**config.mk**
```make
export PLATFORM = ihp-sg13g2
export DESIGN_NAME = mult_div_unit
export DESIGN_NICKNAME = d
export VERILOG_FILES = /design/src/rtl/mult_div_unit.sv
export SDC_FILE = /design/constraint.sdc
export NUM_CORES = 1
export LEC_CHECK = 0
export ABC_AREA = 1
export BUFFER_PORTS_ARGS = -buffer_cell sg13g2_buf_2
export CORE_UTILIZATION = 30
export DETAILED_ROUTE_END_ITERATION = 10
export GPL_TIMING_DRIVEN = 0
export MAX_ROUTING_LAYER = Metal4
export PLACE_DENSITY = 0.55
export SETUP_SLACK_MARGIN = 0.05
export SYNTH_ARGS = -nofsm -noshare
export SYNTH_HDL_FRONTEND = slang
export SYNTH_SLANG_ARGS = --single-unit
```
**constraint.sdc**
```tcl
create_clock -name clk -period 7.05 [get_ports clk]
set_input_delay 1.0575 -clock clk [delete_from_list [all_inputs] [get_ports clk]]
set_output_delay 1.0575 -clock clk [all_outputs]
set_load 0.02 [all_outputs]
```
**src/rtl/mult_div_unit.sv**
```systemverilog
// mult_div_unit: multi-cycle multiply/divide unit holding the architectural
// HI/LO registers. Executes MULT, MULTU, DIV, DIVU (32 iterations each) and
// MTHI/MTLO (single-edge register writes).
//
// Ports:
//   clk    in   1   rising-edge clock
//   reset  in   1   synchronous active-high reset
//   start  in   1   request, sampled only while idle
//   funct  in   6   24 mult, 25 multu, 26 div, 27 divu, 17 mthi, 19 mtlo
//   op1    in  32   rs value (multiplicand / dividend / MTxx source)
//   op2    in  32   rt value (multiplier / divisor)
//   busy   out  1   iterative operation in flight
//   done   out  1   one-cycle pulse, HI/LO hold the new result
//   hi     out 32   HI register
//   lo     out 32   LO register
//
// Optional feature: define MDU_SINGLE_CYCLE_MULT_EN to compute mult/multu with
// a full multiplier (result one edge after acceptance, busy never asserted).
// Divide stays iterative in both builds.

module mult_div_unit #(
    parameter int unsigned ITER_CYCLES = 32
) (
    input  logic        clk,
    input  logic        reset,
    input  logic        start,
    input  logic [5:0]  funct,
    input  logic [31:0] op1,
    input  logic [31:0] op2,
    output logic        busy,
    output logic        done,
    output logic [31:0] hi,
    output logic [31:0] lo
);

    localparam int unsigned CNT_W = 5;
    localparam logic [CNT_W-1:0] CNT_LAST = CNT_W'(ITER_CYCLES - 1);

    localparam logic [5:0] F_MTHI  = 6'd17;
    localparam logic [5:0] F_MTLO  = 6'd19;
    localparam logic [5:0] F_MULT  = 6'd24;
    localparam logic [5:0] F_MULTU = 6'd25;
    localparam logic [5:0] F_DIV   = 6'd26;
    localparam logic [5:0] F_DIVU  = 6'd27;

    typedef enum logic [1:0] {
        S_IDLE,
        S_RUN,
        S_SMUL
    } state_t;

    state_t            state_q, state_d;
    logic [CNT_W-1:0]  cnt_q, cnt_d;
    logic [63:0]       acc_q, acc_d;      // mult: {partial, multiplier}; div: {rem, quotient}
    logic [31:0]       b_q, b_d;          // multiplicand or divisor magnitude
    logic [31:0]       op1_q, op1_d;      // raw dividend for divide-by-zero HI
    logic              is_div_q, is_div_d;
    logic              neg_q, neg_d;      // negate product / quotient
    logic              rem_neg_q, rem_neg_d;
    logic              div0_q, div0_d;
    logic [31:0]       hi_q, hi_d;
    logic [31:0]       lo_q, lo_d;
    logic              busy_q, busy_d;
    logic              done_q, done_d;

    // Operand magnitudes for the signed forms
    logic        signed_op;
    logic [31:0] op1_mag, op2_mag;
    assign signed_op = (funct == F_MULT) || (funct == F_DIV);
    assign op1_mag   = (signed_op && op1[31]) ? (~op1 + 32'd1) : op1;
    assign op2_mag   = (signed_op && op2[31]) ? (~op2 + 32'd1) : op2;

    // One shift-add multiply step: add multiplicand when LSB set, shift right
    logic [32:0] mul_sum;
    logic [63:0] mul_next;
    assign mul_sum  = {1'b0, acc_q[63:32]} + (acc_q[0] ? {1'b0, b_q} : 33'd0);
    assign mul_next = {mul_sum, acc_q[31:1]};

    // One restoring divide step: shift left, keep the subtraction if it fits
    logic [32:0] div_shift, div_trial;
    logic [63:0] div_next;
    assign div_shift = {acc_q[63:32], acc_q[31]};
    assign div_trial = div_shift - {1'b0, b_q};
    assign div_next  = div_trial[32] ? {div_shift[31:0], acc_q[30:0], 1'b0}
                                     : {div_trial[31:0], acc_q[30:0], 1'b1};

    logic [63:0] iter_next;
    assign iter_next = is_div_q ? div_next : mul_next;

    // Sign fix-up of the final iteration's value
    logic [63:0] mul_res;
    logic [31:0] quo_res, rem_res;
    assign mul_res = neg_q     ? (~iter_next + 64'd1)         : iter_next;
    assign quo_res = neg_q     ? (~iter_next[31:0] + 32'd1)   : iter_next[31:0];
    assign rem_res = rem_neg_q ? (~iter_next[63:32] + 32'd1)  : iter_next[63:32];

`ifdef MDU_SINGLE_CYCLE_MULT_EN
    logic [63:0] smul_raw, smul_res;
    assign smul_raw = 64'(op1_mag) * 64'(op2_mag);
    assign smul_res = (signed_op && (op1[31] ^ op2[31])) ? (~smul_raw + 64'd1) : smul_raw;
`endif

    // Next-state and datapath control
    always_comb begin
        state_d   = state_q;
        cnt_d     = cnt_q;
        acc_d     = acc_q;
        b_d       = b_q;
        op1_d     = op1_q;
        is_div_d  = is_div_q;
        neg_d     = neg_q;
        rem_neg_d = rem_neg_q;
        div0_d    = div0_q;
        hi_d      = hi_q;
        lo_d      = lo_q;
        done_d    = 1'b0;

        case (state_q)
            S_IDLE: begin
                if (start) begin
                    case (funct)
                        F_MULT, F_MULTU, F_DIV, F_DIVU: begin
                            is_div_d  = (funct == F_DIV) || (funct == F_DIVU);
                            neg_d     = signed_op && (op1[31] ^ op2[31]);
                            rem_neg_d = signed_op && op1[31];
                            div0_d    = (op2 == 32'd0);
                            op1_d     = op1;
                            cnt_d     = '0;
                            state_d   = S_RUN;
                            if ((funct == F_DIV) || (funct == F_DIVU)) begin
                                acc_d = {32'd0, op1_mag};
                                b_d   = op2_mag;
                            end else begin
`ifdef MDU_SINGLE_CYCLE_MULT_EN
                                acc_d   = smul_res;
                                state_d = S_SMUL;
`else
                                acc_d = {32'd0, op2_mag};
                                b_d   = op1_mag;
`endif
                            end
                        end
                        F_MTHI:  hi_d = op1;
                        F_MTLO:  lo_d = op1;
                        default: ;
                    endcase
                end
            end

            S_RUN: begin
                acc_d = iter_next;
                cnt_d = cnt_q + CNT_W'(1);
                if (cnt_q == CNT_LAST) begin
                    cnt_d   = '0;
                    done_d  = 1'b1;
                    state_d = S_IDLE;
                    if (!is_div_q) begin
                        hi_d = mul_res[63:32];
                        lo_d = mul_res[31:0];
                    end else if (div0_q) begin
                        hi_d = op1_q;
                        lo_d = 32'hFFFF_FFFF;
                    end else begin
                        hi_d = rem_res;
                        lo_d = quo_res;
                    end
                end
            end

            S_SMUL: begin
                // Full-multiplier product was captured on the accepting edge
                hi_d    = acc_q[63:32];
                lo_d    = acc_q[31:0];
                done_d  = 1'b1;
                state_d = S_IDLE;
            end

            default: state_d = S_IDLE;
        endcase

        busy_d = (state_d == S_RUN);
    end

    // State and output registers
    always_ff @(posedge clk) begin
        if (reset) begin
            state_q   <= S_IDLE;
            cnt_q     <= '0;
            acc_q     <= '0;
            b_q       <= '0;
            op1_q     <= '0;
            is_div_q  <= 1'b0;
            neg_q     <= 1'b0;
            rem_neg_q <= 1'b0;
            div0_q    <= 1'b0;
            hi_q      <= '0;
            lo_q      <= '0;
            busy_q    <= 1'b0;
            done_q    <= 1'b0;
        end else begin
            state_q   <= state_d;
            cnt_q     <= cnt_d;
            acc_q     <= acc_d;
            b_q       <= b_d;
            op1_q     <= op1_d;
            is_div_q  <= is_div_d;
            neg_q     <= neg_d;
            rem_neg_q <= rem_neg_d;
            div0_q    <= div0_d;
            hi_q      <= hi_d;
            lo_q      <= lo_d;
            busy_q    <= busy_d;
            done_q    <= done_d;
        end
    end

    assign busy = busy_q;
    assign done = done_q;
    assign hi   = hi_q;
    assign lo   = lo_q;

endmodule

```
Word-level counts from Yosys, hierarchy flattened
Index checks and enable logic that the tools add are counted.

word-level totals
  bits in registers = 205
  input port bits = 73
  output and inout bits = 66
  word-level logic and storage cells = 91

operators by class
  add/sub/neg operators = 8
  equality and inequality tests = 15
  multiplexer cells = 35
  bitwise operators = 6
  reductions and logical operators = 14

operators with widths
  operator               number
  $mux 32                17
  $mux 64                5
  $pmux 32 s3            2
  $add 32x1->32 const B  4
  $not 32->32            4
  $pmux 64 s2            1
  $add 64x1->64 const B  1
  $not 64->64            1
  $eq 6x5->1 const B     6
  $add 32x32->33         1
  $sub 33x32->33         1
  $logic_not 32->1       1
  $mux 5                 3
  $pmux 5 s2             1
  $reduce_and 4->1       2
  $mux 2                 3
  $ne 2x1->1 const B     3
  $reduce_and 3->1       2
  $add 5x1->5 const B    1
  $eq 5x5->1 const B     1
  $eq 2x1->1 const B     2
  $ne 2x2->1 const B     2
  $pmux 2 s2             1
  $reduce_or 4->1        1
  9 further kinds        12

Logic depth before layout (Yosys ltp)
Gate-level depths: netlist (run 1).

  depth in word-level cells = 10
  gate-level depth with buffers = 56
  depth with buffers taken out = 52

Least setup slack after synthesis (run 1)
Ideal clock, no wire load.

  path type = input to register
  start point = input port op2[0]
  end point = register acc_q[31]
  data arrival time = 3.839 ns
  data required time = 6.927 ns
  setup slack = 3.089 ns
  stages = 37
  buffers on the path = 2
  cell sequence = buf_8 > or3_1 > or2_1 > nor2_1 > nand2_2 > or3_1 > or2_1 > buf_1 > nor3_1 > inv_1 > nor2_1 > nand2b_1 > nor2_1 > inv_1 > nor2_1 > inv_1 > nor2_1 > nand2b_1 > nor2_1 > nand2b_2 > nor2_1 > nand2_1 > nor2_1 > inv_1 > nor3_1 > nand2b_1 > nor2_1 > nand2b_1 > nor2_1 > inv_1 > nor2_1 > nand2b_1 > nor2_1 > o21ai_1 > nand2_1 > nand3_1 > a21oi_1

between the ends
  longest elaborated chain between the ends = 7

ends and longest elaborated chain
  item                    RTL line  source
  start: declaration      29        input logic [31:0] op2,
  $not 32->32             71        assign op2_mag = (signed_op && op2[31]) ? (~op2 + 32'd1) : op2;
  $add 32x1->32           71
  $mux 32                 71
  $mux 32                 130       if ((funct == F_DIV) || (funct == F_DIVU)) begin
  $mux 64                 121       case (funct)
  $mux 64                 120       if (start) begin
  $pmux 64 s2             118       case (state_q)
  end signal: assignment  189       acc_q <= '0;
  end signal: assignment  203       acc_q <= acc_d;
  end: declaration        54        logic [63:0] acc_q, acc_d;

No other way between the ends. The select of a mux whose other input is x is not followed.
A chain may end at the register's enable or synchronous reset.

Final worst setup path (run 1)
  start point = register acc_q[31]
  end point = register hi_q[19], in the netlist hi[19]

between the ends
  longest elaborated chain between the ends = 10
  elaborated cells between the ends (all ways) = 13
  classes of those cells = 3 x add/sub; 8 x mux; 2 x bitwise

ends and longest elaborated chain
  item                    RTL line  source
  $sub 33x32->33          83        assign div_trial = div_shift - {1'b0, b_q};
  $mux 64                 84        assign div_next = div_trial[32] ? {div_shift[31:0], acc_q[30:0], 1'b0}
  $mux 64 *               88        assign iter_next = is_div_q ? div_next : mul_next;
  $not 32->32             95        assign rem_res = rem_neg_q ? (~iter_next[63:32] + 32'd1) : iter_next[63:32];
  $add 32x1->32           95
  $mux 32                 95
  $mux 32                 160       end else if (div0_q) begin
  $mux 32 *               157       if (!is_div_q) begin
  $mux 32 *               153       if (cnt_q == CNT_LAST) begin
  $pmux 32 s3 *           118
  end signal: assignment  210       hi_q <= hi_d;
  end: declaration        61        logic [31:0] hi_q, hi_d;

Mark *: on every way between the ends. The rest lies on a longest branch, timed or not. The select of a mux whose other input is x is not followed.

==> out/results.tsv, run 1 <==
metric	value	unit
status	finished clean	
TritonCTS clock tree	built	
ys flop type	dfrbpq_1	
Iteration-0 DRC Markers	1730	
post-CTS sizing	0	
vias in the first global route	20400	
hpwl dp	103	mm
Worst Skew	0.0136	ns
max cap viols	0	
Max FO, Critical Path	8	
Die X	370	um
final setup vio count	0	
Root Buffer Master	buf_16	
Synth Instances	2777	
largest area contributor in the netlist	dfrbpq_1	
CP arrival	5.09	ns
RSZ-0062 raised after global routing	false	
clk buf depth	3	
Slew headroom	0.815	
Hold-fix buffers, CTS	0	
Area Overhead vs Synth	15.4	%
nets@finish	3354	
Finished Layout Cells	3282	
row count	88	
clk slew on worst S/H paths	0.03	ns
CTS Buf Count	31	
hold crit path type	reg2reg	
P_leak	4680	nW
DRC viols	0	
initial antenna violation count	0	
vias per inst	6.40	
final period utilization	0.702	
max-fanout violation count	0	
layout cell share with drive strength beyond 1	0.134	
die footprint	137000	um^2
Initial Utilization	0.303	
CP max-delay cell	dfrbpq_1	
GPL Wtd Cong	0.694	
Fillers	7609	
drt total wl	120	mm
GRT Overall Usage	0.154	
max incr delay on CP	0.24	ns
top cells by count, synth	nand2_1 (422), nor2_1 (331), a21oi_1 (315)	
count of final hold-check violations	0	
Die H	370	um
post-synth top area share	0.295	
first-pass GRT wire length	168	mm
post-synth cell types	37	
top achievable clock speed	0.202	GHz
data required time of the critical path	7.19	ns
Pwr Density	81.0	nW/um^2
Cell Area, Synth	33800	um^2
Placed Cells	3248	
min Tclk post-route	4.95	ns
pin count of the biggest net entering global routing	9	
Vias	21000	
First-pass DRT Iterations	5	
Max VDD drop	0.00190	V
Crit Path Category	reg2reg	
max-slew violation count	0	
clk sinks	203	
Post-DRT Antenna Nets	0	
Syn. warnings	1	
DR WL/cell	36.7	um
num tapcells	0	
CP most frequent cell	nand2_2	
# Post-CTS Setup Buffers	0	
worst slew pin tran	0.464	ns
Synth area leaders	dfrbpq_1 (29%), nand2_1 (9.1%), a21oi_1 (8.5%), nor2_1 (7.1%), o21ai_1 (5.9%)	
I/O pin cnt	139	
Crit. End Element	flop	
syn avg cell area	12.2	um^2
IO Port Bufs	134	
count leader, synth	nand2_1	
clock latency on the worst-skew pair	0.27	ns
synthesis-stage register bit count	203	
sequential fraction of the synthesis area	0.295	
antenna cell count	0	
setup TNS	0	ns
Setup crit start kind	flop	
Core Footprint	111000	um^2
H-tree level count	2	
grt total ovfl	0	
[where the power goes]
group / internal [mW] / total (mW) / switching [mW]
Sequential: 1.58 / 1.58 / 0.00662
Combinational: 0.164 / 0.469 / 0.305
Clock: 0.701 / 1.10 / 0.397
[final cells by class]
cell class              count  area, um^2  area share
clock buffers              34        1540      0.0396
repair buffers            269        2200      0.0563
inverters                 286        1650      0.0424
plain buffers             196        3200      0.0821
multi-input cells        2091       19000       0.487
flip-flops and latches    203        9940       0.255
tie cells                 203        1470      0.0378
[flip-flops by register name, summed over array words and instances (netlist names)]
signal	flops
acc_q	64
b_q	32
cnt_q	5
div0_q	1
done	1
hi	32
is_div_q	1
lo	32
neg_q	1
op1_q	32
rem_neg_q	1
state_q	1
[per-stage QoR]
| step | worst slack, ns | area, um^2 | hold slack (ns) | total power [mW] | utilization |
|---|---|---|---|---|---|
| after global routing | 1.65 | 39000 | 0.310 | 3.24 | 0.350 |
| after floorplan | 3.09 | 35200 | 0.266 | 1.89 | - |
| after global placement | 2.57 | 36400 | 0.284 | 2.04 | 0.327 |
| after CTS | 2.12 | 39000 | 0.295 | 3.14 | 0.350 |
| after detailed placement | 2.14 | 37400 | 0.287 | 2.06 | 0.336 |
| final | 2.10 | 39000 | 0.294 | 3.16 | 0.350 |
[per-layer routing]
layer   track usage  vias up  routed length [um]
Metal1            -    10000                   -
Metal2        0.253     9961               54200
Metal3        0.193     1007               57300
Metal4      0.00582        0                8860
Metal5            -        -                   0
[layout by cell type, fill, tap and decap left out, types with 11 or more instances in the layout]
master and instances:
a21o_1 14, a21oi_1 315, a221oi_1 34, a22oi_1 35, and2_1 14, buf_1 236, buf_16 54, buf_2 141
buf_4 11, buf_8 56, dfrbpq_1 203, inv_1 245, inv_2 35, nand2_1 422, nand2_2 100, nand2b_1 80
nand3_1 194, nand3b_1 28, nand4_1 11, nor2_1 331, nor2_2 16, nor2b_1 45, nor3_1 85, nor4_1 15
o21ai_1 218, tiehi 203, xnor2_1 84, xor2_1 18
[worst max-delay path: cells and delay by family, from the launching register on]
family | cells | cell delay (ns)
buffers and inverters | 6 | 0.81
AOI/OAI and AO/OA | 2 | 0.15
DFF | 1 | 0.24
and+or+nand+nor | 46 | 3.58
[worst paths after layout]
path / from / slack (ns) / cells past startpoint / endpoint
worst max-delay path: acc_q[31] / 2.10 / 54 / hi[19]
worst min-delay path: op1_q[28] / 0.29 / 2 / op1_q[28]
worst max register to register: acc_q[31] / 2.10 / 54 / hi[19]
worst min register to register: op1_q[28] / 0.29 / 2 / op1_q[28]
[kinds of logic (layout without fill, tap and decap cells)]
kind of cell           after synthesis  count (layout)  share of synthesized area
AO/OA/AOI/OAI                      623             623                      0.177
XOR/XNOR                           102             102                     0.0439
buffers and inverters              482             785                      0.144
flip-flops                         203             203                      0.295
other                                1             203                   0.000215
AND/OR/NAND/NOR                   1366            1366                      0.340
Note: power is estimated with default switching activity, not from simulation.
==> inputs of run 2 (changes only) <==
--- a/config.mk
+++ b/config.mk
@@ -11,7 +11,7 @@
 export DETAILED_ROUTE_END_ITERATION = 10
 export GPL_TIMING_DRIVEN = 0
 export MAX_ROUTING_LAYER = Metal4
-export PLACE_DENSITY = 0.55
+export PLACE_DENSITY = 0.57
 export SETUP_SLACK_MARGIN = 0.05
 export SYNTH_ARGS = -nofsm -noshare
 export SYNTH_HDL_FRONTEND = slang
==> constraint.sdc (replaced) <==
create_clock -name clk -period 4.5 [get_ports clk]
set_input_delay 0.675 -clock clk [delete_from_list [all_inputs] [get_ports clk]]
set_output_delay 0.675 -clock clk [all_outputs]
set_load 0.02 [all_outputs]
==> run 2 against run 1 <==
Net effect:
- non-clock buffer count increased by 84
- utilization increased by 0.89 points
- clock power increased by 56%
- critical path depth decreased by 3
- combinational power increased by 71%
- first-iteration DRC count decreased by 3.5%
- cell area increased by 2.5%
- fmax increased by 16%
- die area unchanged
- routed wire length about the same
- critical endpoint is now hi[15]
==> out/results.tsv, run 2 (synthesis gave the netlist of run 1 again) <==
metric	value	unit
Max VDD drop	0.0133	V
CTS Buf Count	31	
RSZ-0062 raised after global routing	true	
First-pass DRT Iterations	5	
Hold WS	0.295	ns
dpl cell area	37400	um^2
Vias	21300	
antenna cell count	0	
buffers plus inverters on the worst setup path	9	
commonest non-fill, non-tap cells in the layout	nand2_1 (384), nor2_1 (320), a21oi_1 (309), buf_1 (304), inv_1 (238)	
clk sinks	203	
data required time of the critical path	4.64	ns
CP most frequent cell	nand2_2	
clock latency on the worst-skew pair	0.27	ns
CP top delay family	simple AND/OR/NAND/NOR gates	
GPL Wtd Cong	0.723	
pin count of the biggest net entering global routing	9	
max-fanout violation count	0	
DRC viols	0	
Core Footprint	111000	um^2
Post-DRT Antenna Nets	0	
clk buf depth	3	
initial antenna violation count	0	
design area	40000	um^2
Crit. End Element	flop	
max-slew violation count	0	
Root Buffer Master	buf_16	
Largest Register	acc_q	
Crit Path Category	reg2reg	
Setup crit start kind	flop	
worst r2r src	b_q[0]	
max FFs per register	64	
I/O pin cnt	139	
status	finished clean	
Max FO, Critical Path	5	
hpwl dp	102	mm
Pwr Density	125	nW/um^2
Place WS	-0.395	ns
CP startpoint	b_q[0]	
Area Overhead vs Synth	18.3	%
DR WL/cell	35.8	um
Die H	370	um
Pwr Total	5.01	mW
hold crit path type	reg2reg	
IO Port Bufs	134	
Metal3 routed WL	56.4	mm
final setup vio count	0	
drt total wl	120	mm
min Tclk post-route	4.26	ns
num tapcells	0	
H-tree level count	2	
Worst Skew	0.00810	ns
Initial Utilization	0.303	
Slew headroom	0.822	
P_leak	4630	nW
row count	88	
Hold-fix buffers, CTS	0	
Iteration-0 DRC Markers	1670	
max cap viols	0	
clk slew on worst S/H paths	0.03	ns
CP arrival	4.40	ns
final setup margin	0.239	ns
first-pass GRT wire length	167	mm
DRT Metal2 WL	54.4	mm
vias in the first global route	20500	
die footprint	137000	um^2
Metal4 wire length	9.68	mm
worst slew pin tran	0.446	ns
layout cell share with drive strength beyond 1	0.155	
Util after Layout	0.359	
CP max-delay cell	a21o_2	
count of final hold-check violations	0	
hold path startpoint	op1_q[23]	
GRT Overall Usage	0.153	
final period utilization	0.947	
Die X	370	um
vias per inst	6.33	
top achievable clock speed	0.235	GHz
TritonCTS clock tree	built	
commonest non-fill, non-tap cell in the layout	nand2_1	
grt total ovfl	0	
nets@finish	3438	
max incr delay on CP	0.19	ns
## run 2: path summary, 6_finish.rpt
check / to / slack (ns) / cells after the start
worst max register to register: hi[15] / 0.24 / 51
worst max-delay path: hi[15] / 0.24 / 51
worst min register to register: op1_q[23] / 0.29 / 2
worst min-delay path: op1_q[23] / 0.29 / 2
## run 2: per-stage QoR
stage / std cells / TNS [ns]
global route: 3366 / -0.0101
CTS: 3303 / 0
floorplan: 2979 / 0
detailed placement: 3248 / -5.94
global placement: 3113 / 0
finish: 3366 / 0
## run 2: final cells by class
type,instances,area [um^2]
Buffer,196,3230
Clock buffer,34,1540
Fill cell,7587,71500
Inverter,286,1670
Multi-Input combinational cell,2091,19200
Sequential cell,203,9950
Tie cell,203,1470
Timing Repair Buffer,353,2920
## run 2: report_power, final
part / switching [mW] / internal, mW / total [mW]
sequential: 0.0107 / 2.47 / 2.48
combinational: 0.495 / 0.308 / 0.803
clock: 0.622 / 1.10 / 1.72
## run 2: tightest hold or removal path, cell delays in order (launching register included)
cell and delay [ns]:
dfrbpq_1 0.17, nand3_1 0.04, o21ai_1 0.04
## run 2: what timing repair did
| item | CTS | global route |
|---|---|---|
| endpoints found under the setup margin | 25 | 35 |
| pin swaps | 6 | 43 |
| setup buffers | 21 | 63 |
| resized for setup | 21 | 73 |
| endpoints found under the hold margin | 0 | 0 |
## run 2: routing by layer
metal / up-vias / track usage / share of wire
Metal1: 10200 / - / -
Metal2: 10000 / 0.254 / 0.45
Metal3: 1086 / 0.189 / 0.47
Metal4: 0 / 0.00710 / 0.080
Metal5: - / - / 0
==> inputs of run 3 (changes only) <==
--- a/config.mk
+++ b/config.mk
@@ -6,7 +6,8 @@
 export NUM_CORES = 1
 export LEC_CHECK = 0
 export ABC_AREA = 1
-export BUFFER_PORTS_ARGS = -buffer_cell sg13g2_buf_2
+export BUFFER_PORTS_ARGS = -buffer_cell sg13g2_buf_1
+export CAP_MARGIN = 30
 export CORE_UTILIZATION = 30
 export DETAILED_ROUTE_END_ITERATION = 10
 export GPL_TIMING_DRIVEN = 0
==> run 3 against run 2 <==
Net effect:
- non-clock buffer count is 1 higher
- via count rose by 0.38%
- clock skew down 0.00097 ns
- worst hold slack hardly changed
- fmax grew 0.95%
- critical path depth rose by 1
- cell count is essentially flat
- sequential share of layout area rose by 0.18 points
- register-to-register slack gained 0.04 ns
- power decreased by 0.23%
- critical endpoint is now hi[21]
==> out/results.tsv, run 3 (synthesis gave the netlist of run 1 again) <==
metric	value	unit
status	finished clean	
nets@finish	3439	
dpl cell area	37200	um^2
TritonCTS clock tree	built	
Reg area	9950	um^2
CP max-delay cell	dfrbpq_2	
row count	88	
commonest non-fill, non-tap cell in the layout	buf_1	
vias per inst	6.36	
Post-DRT Antenna Nets	0	
FF-to-FF End	hi[21]	
drt total wl	121	mm
I/O pin cnt	139	
Fillers	7582	
Setup crit start kind	flop	
worst r2r src	acc_q[33]	
First-pass DRT Iterations	5	
grt total ovfl	0	
Iteration-0 DRC Markers	1808	
max-fanout violation count	0	
DRC viols	0	
Die H	370	um
Vias	21400	
GPL Wtd Cong	0.717	
Critical Path Sink	hi[21]	
layout cell share with drive strength beyond 1	0.111	
min Tclk post-route	4.22	ns
final setup vio count	0	
Crit Path Category	reg2reg	
Hold-fix buffers, CTS	0	
commonest non-fill, non-tap cells in the layout	buf_1 (436), nand2_1 (392), nor2_1 (323), a21oi_1 (314), inv_1 (241)	
worst reg2reg setup slack	0.28	ns
Initial Utilization	0.303	
area of the multi-input gates	19100	um^2
Core Footprint	111000	um^2
clk sinks	203	
max-slew violation count	0	
count of final hold-check violations	0	
Area Overhead vs Synth	17.6	%
GRT Overall Usage	0.153	
hold crit path type	reg2reg	
Finished Layout Cells	3367	
max FFs per register	64	
max incr delay on CP	0.19	ns
antenna cell count	0	
clock latency on the worst-skew pair	0.27	ns
Root Buffer Master	buf_16	
Slew headroom	0.825	
clk buf depth	3	
top achievable clock speed	0.237	GHz
Die X	370	um
R2R depth	52	
die footprint	137000	um^2
CP most frequent cell	nand2_2	
data required time of the critical path	4.64	ns
Max VDD drop	0.00311	V
Pwr Density	126	nW/um^2
RSZ-0062 raised after global routing	true	
H-tree level count	2	
IO Port Bufs	134	
CP arrival	4.36	ns
Placed Cells	3248	
final period utilization	0.938	
hpwl dp	102	mm
design area	39700	um^2
CP startpoint	acc_q[33]	
clk slew on worst S/H paths	0.03	ns
DR WL/cell	35.8	um
first-pass GRT wire length	167	mm
initial antenna violation count	0	
Crit. End Element	flop	
worst slew pin tran	0.439	ns
num tapcells	0	
pin count of the biggest net entering global routing	9	
Largest Register	acc_q	
CTS Buf Count	31	
P_leak	4630	nW
max cap viols	0	
Max FO, Critical Path	8	
Worst Skew	0.00713	ns
vias in the first global route	20400	
[run 3: power breakdown]
group | internal, mW | switching, mW
logic | 0.300 | 0.495
registers | 2.47 | 0.0104
clock network | 1.10 | 0.618
total | 3.87 | 1.12
[run 3: layout make-up]
| cell class | count | share of cell area |
|---|---|---|
| Buffer | 196 | 0.0809 |
| Timing Repair Buffer | 354 | 0.0690 |
| Tie cell | 203 | 0.0371 |
| Clock buffer | 34 | 0.0389 |
| Sequential cell | 203 | 0.251 |
| Inverter | 286 | 0.0418 |
| Multi-Input combinational cell | 2091 | 0.482 |
[run 3: how the worst min path moves through the flow]
| stage | from | to | slack (ns) | cells past startpoint |
|---|---|---|---|---|
| after CTS | op1_q[26] | op1_q[26] | 0.30 | 2 |
| after floorplan | op1_q[0] | op1_q[0] | 0.27 | 2 |
| after global placement | op1_q[3] | op1_q[3] | 0.28 | 2 |
| after detailed placement | op1_q[26] | op1_q[26] | 0.29 | 2 |
| final | op1_q[26] | op1_q[26] | 0.30 | 2 |
| after global routing | op1_q[23] | op1_q[23] | 0.31 | 2 |
[run 3: per-layer routing]
layer	routed length (um)	track usage	up-vias
Metal2	54800	0.256	10100
Metal5	0	-	-
Metal4	9310	0.00606	0
Metal3	56400	0.189	1082
Metal1	-	-	10200
[run 3: metrics by stage]
stage	power [mW]	worst slack (ns)	utilization	setup TNS (ns)	hold WS, ns
global route	5.12	0.000934	0.356	0	0.310
finish	5.00	0.279	0.356	0	0.295
floorplan	2.96	0.921	-	0	0.266
CTS	4.92	0.0636	0.349	0	0.297
global placement	3.18	0.143	0.325	0	0.282
detailed placement	3.21	-0.372	0.334	-5.73	0.289
[run 3: critical path, delay by kind of cell (launching register included)]
family	cells	cell delay, ns
and+or+nand+nor	44	3.30
DFF	1	0.19
AOI/OAI and AO/OA	1	0.08
buffers and inverters	7	0.55
[run 3: timing repair]
item                       in CTS  in global routing
pin swaps                       7                 40
setup endpoints to repair      26                 33
resized for setup              19                 55
setup buffers                  19                 66
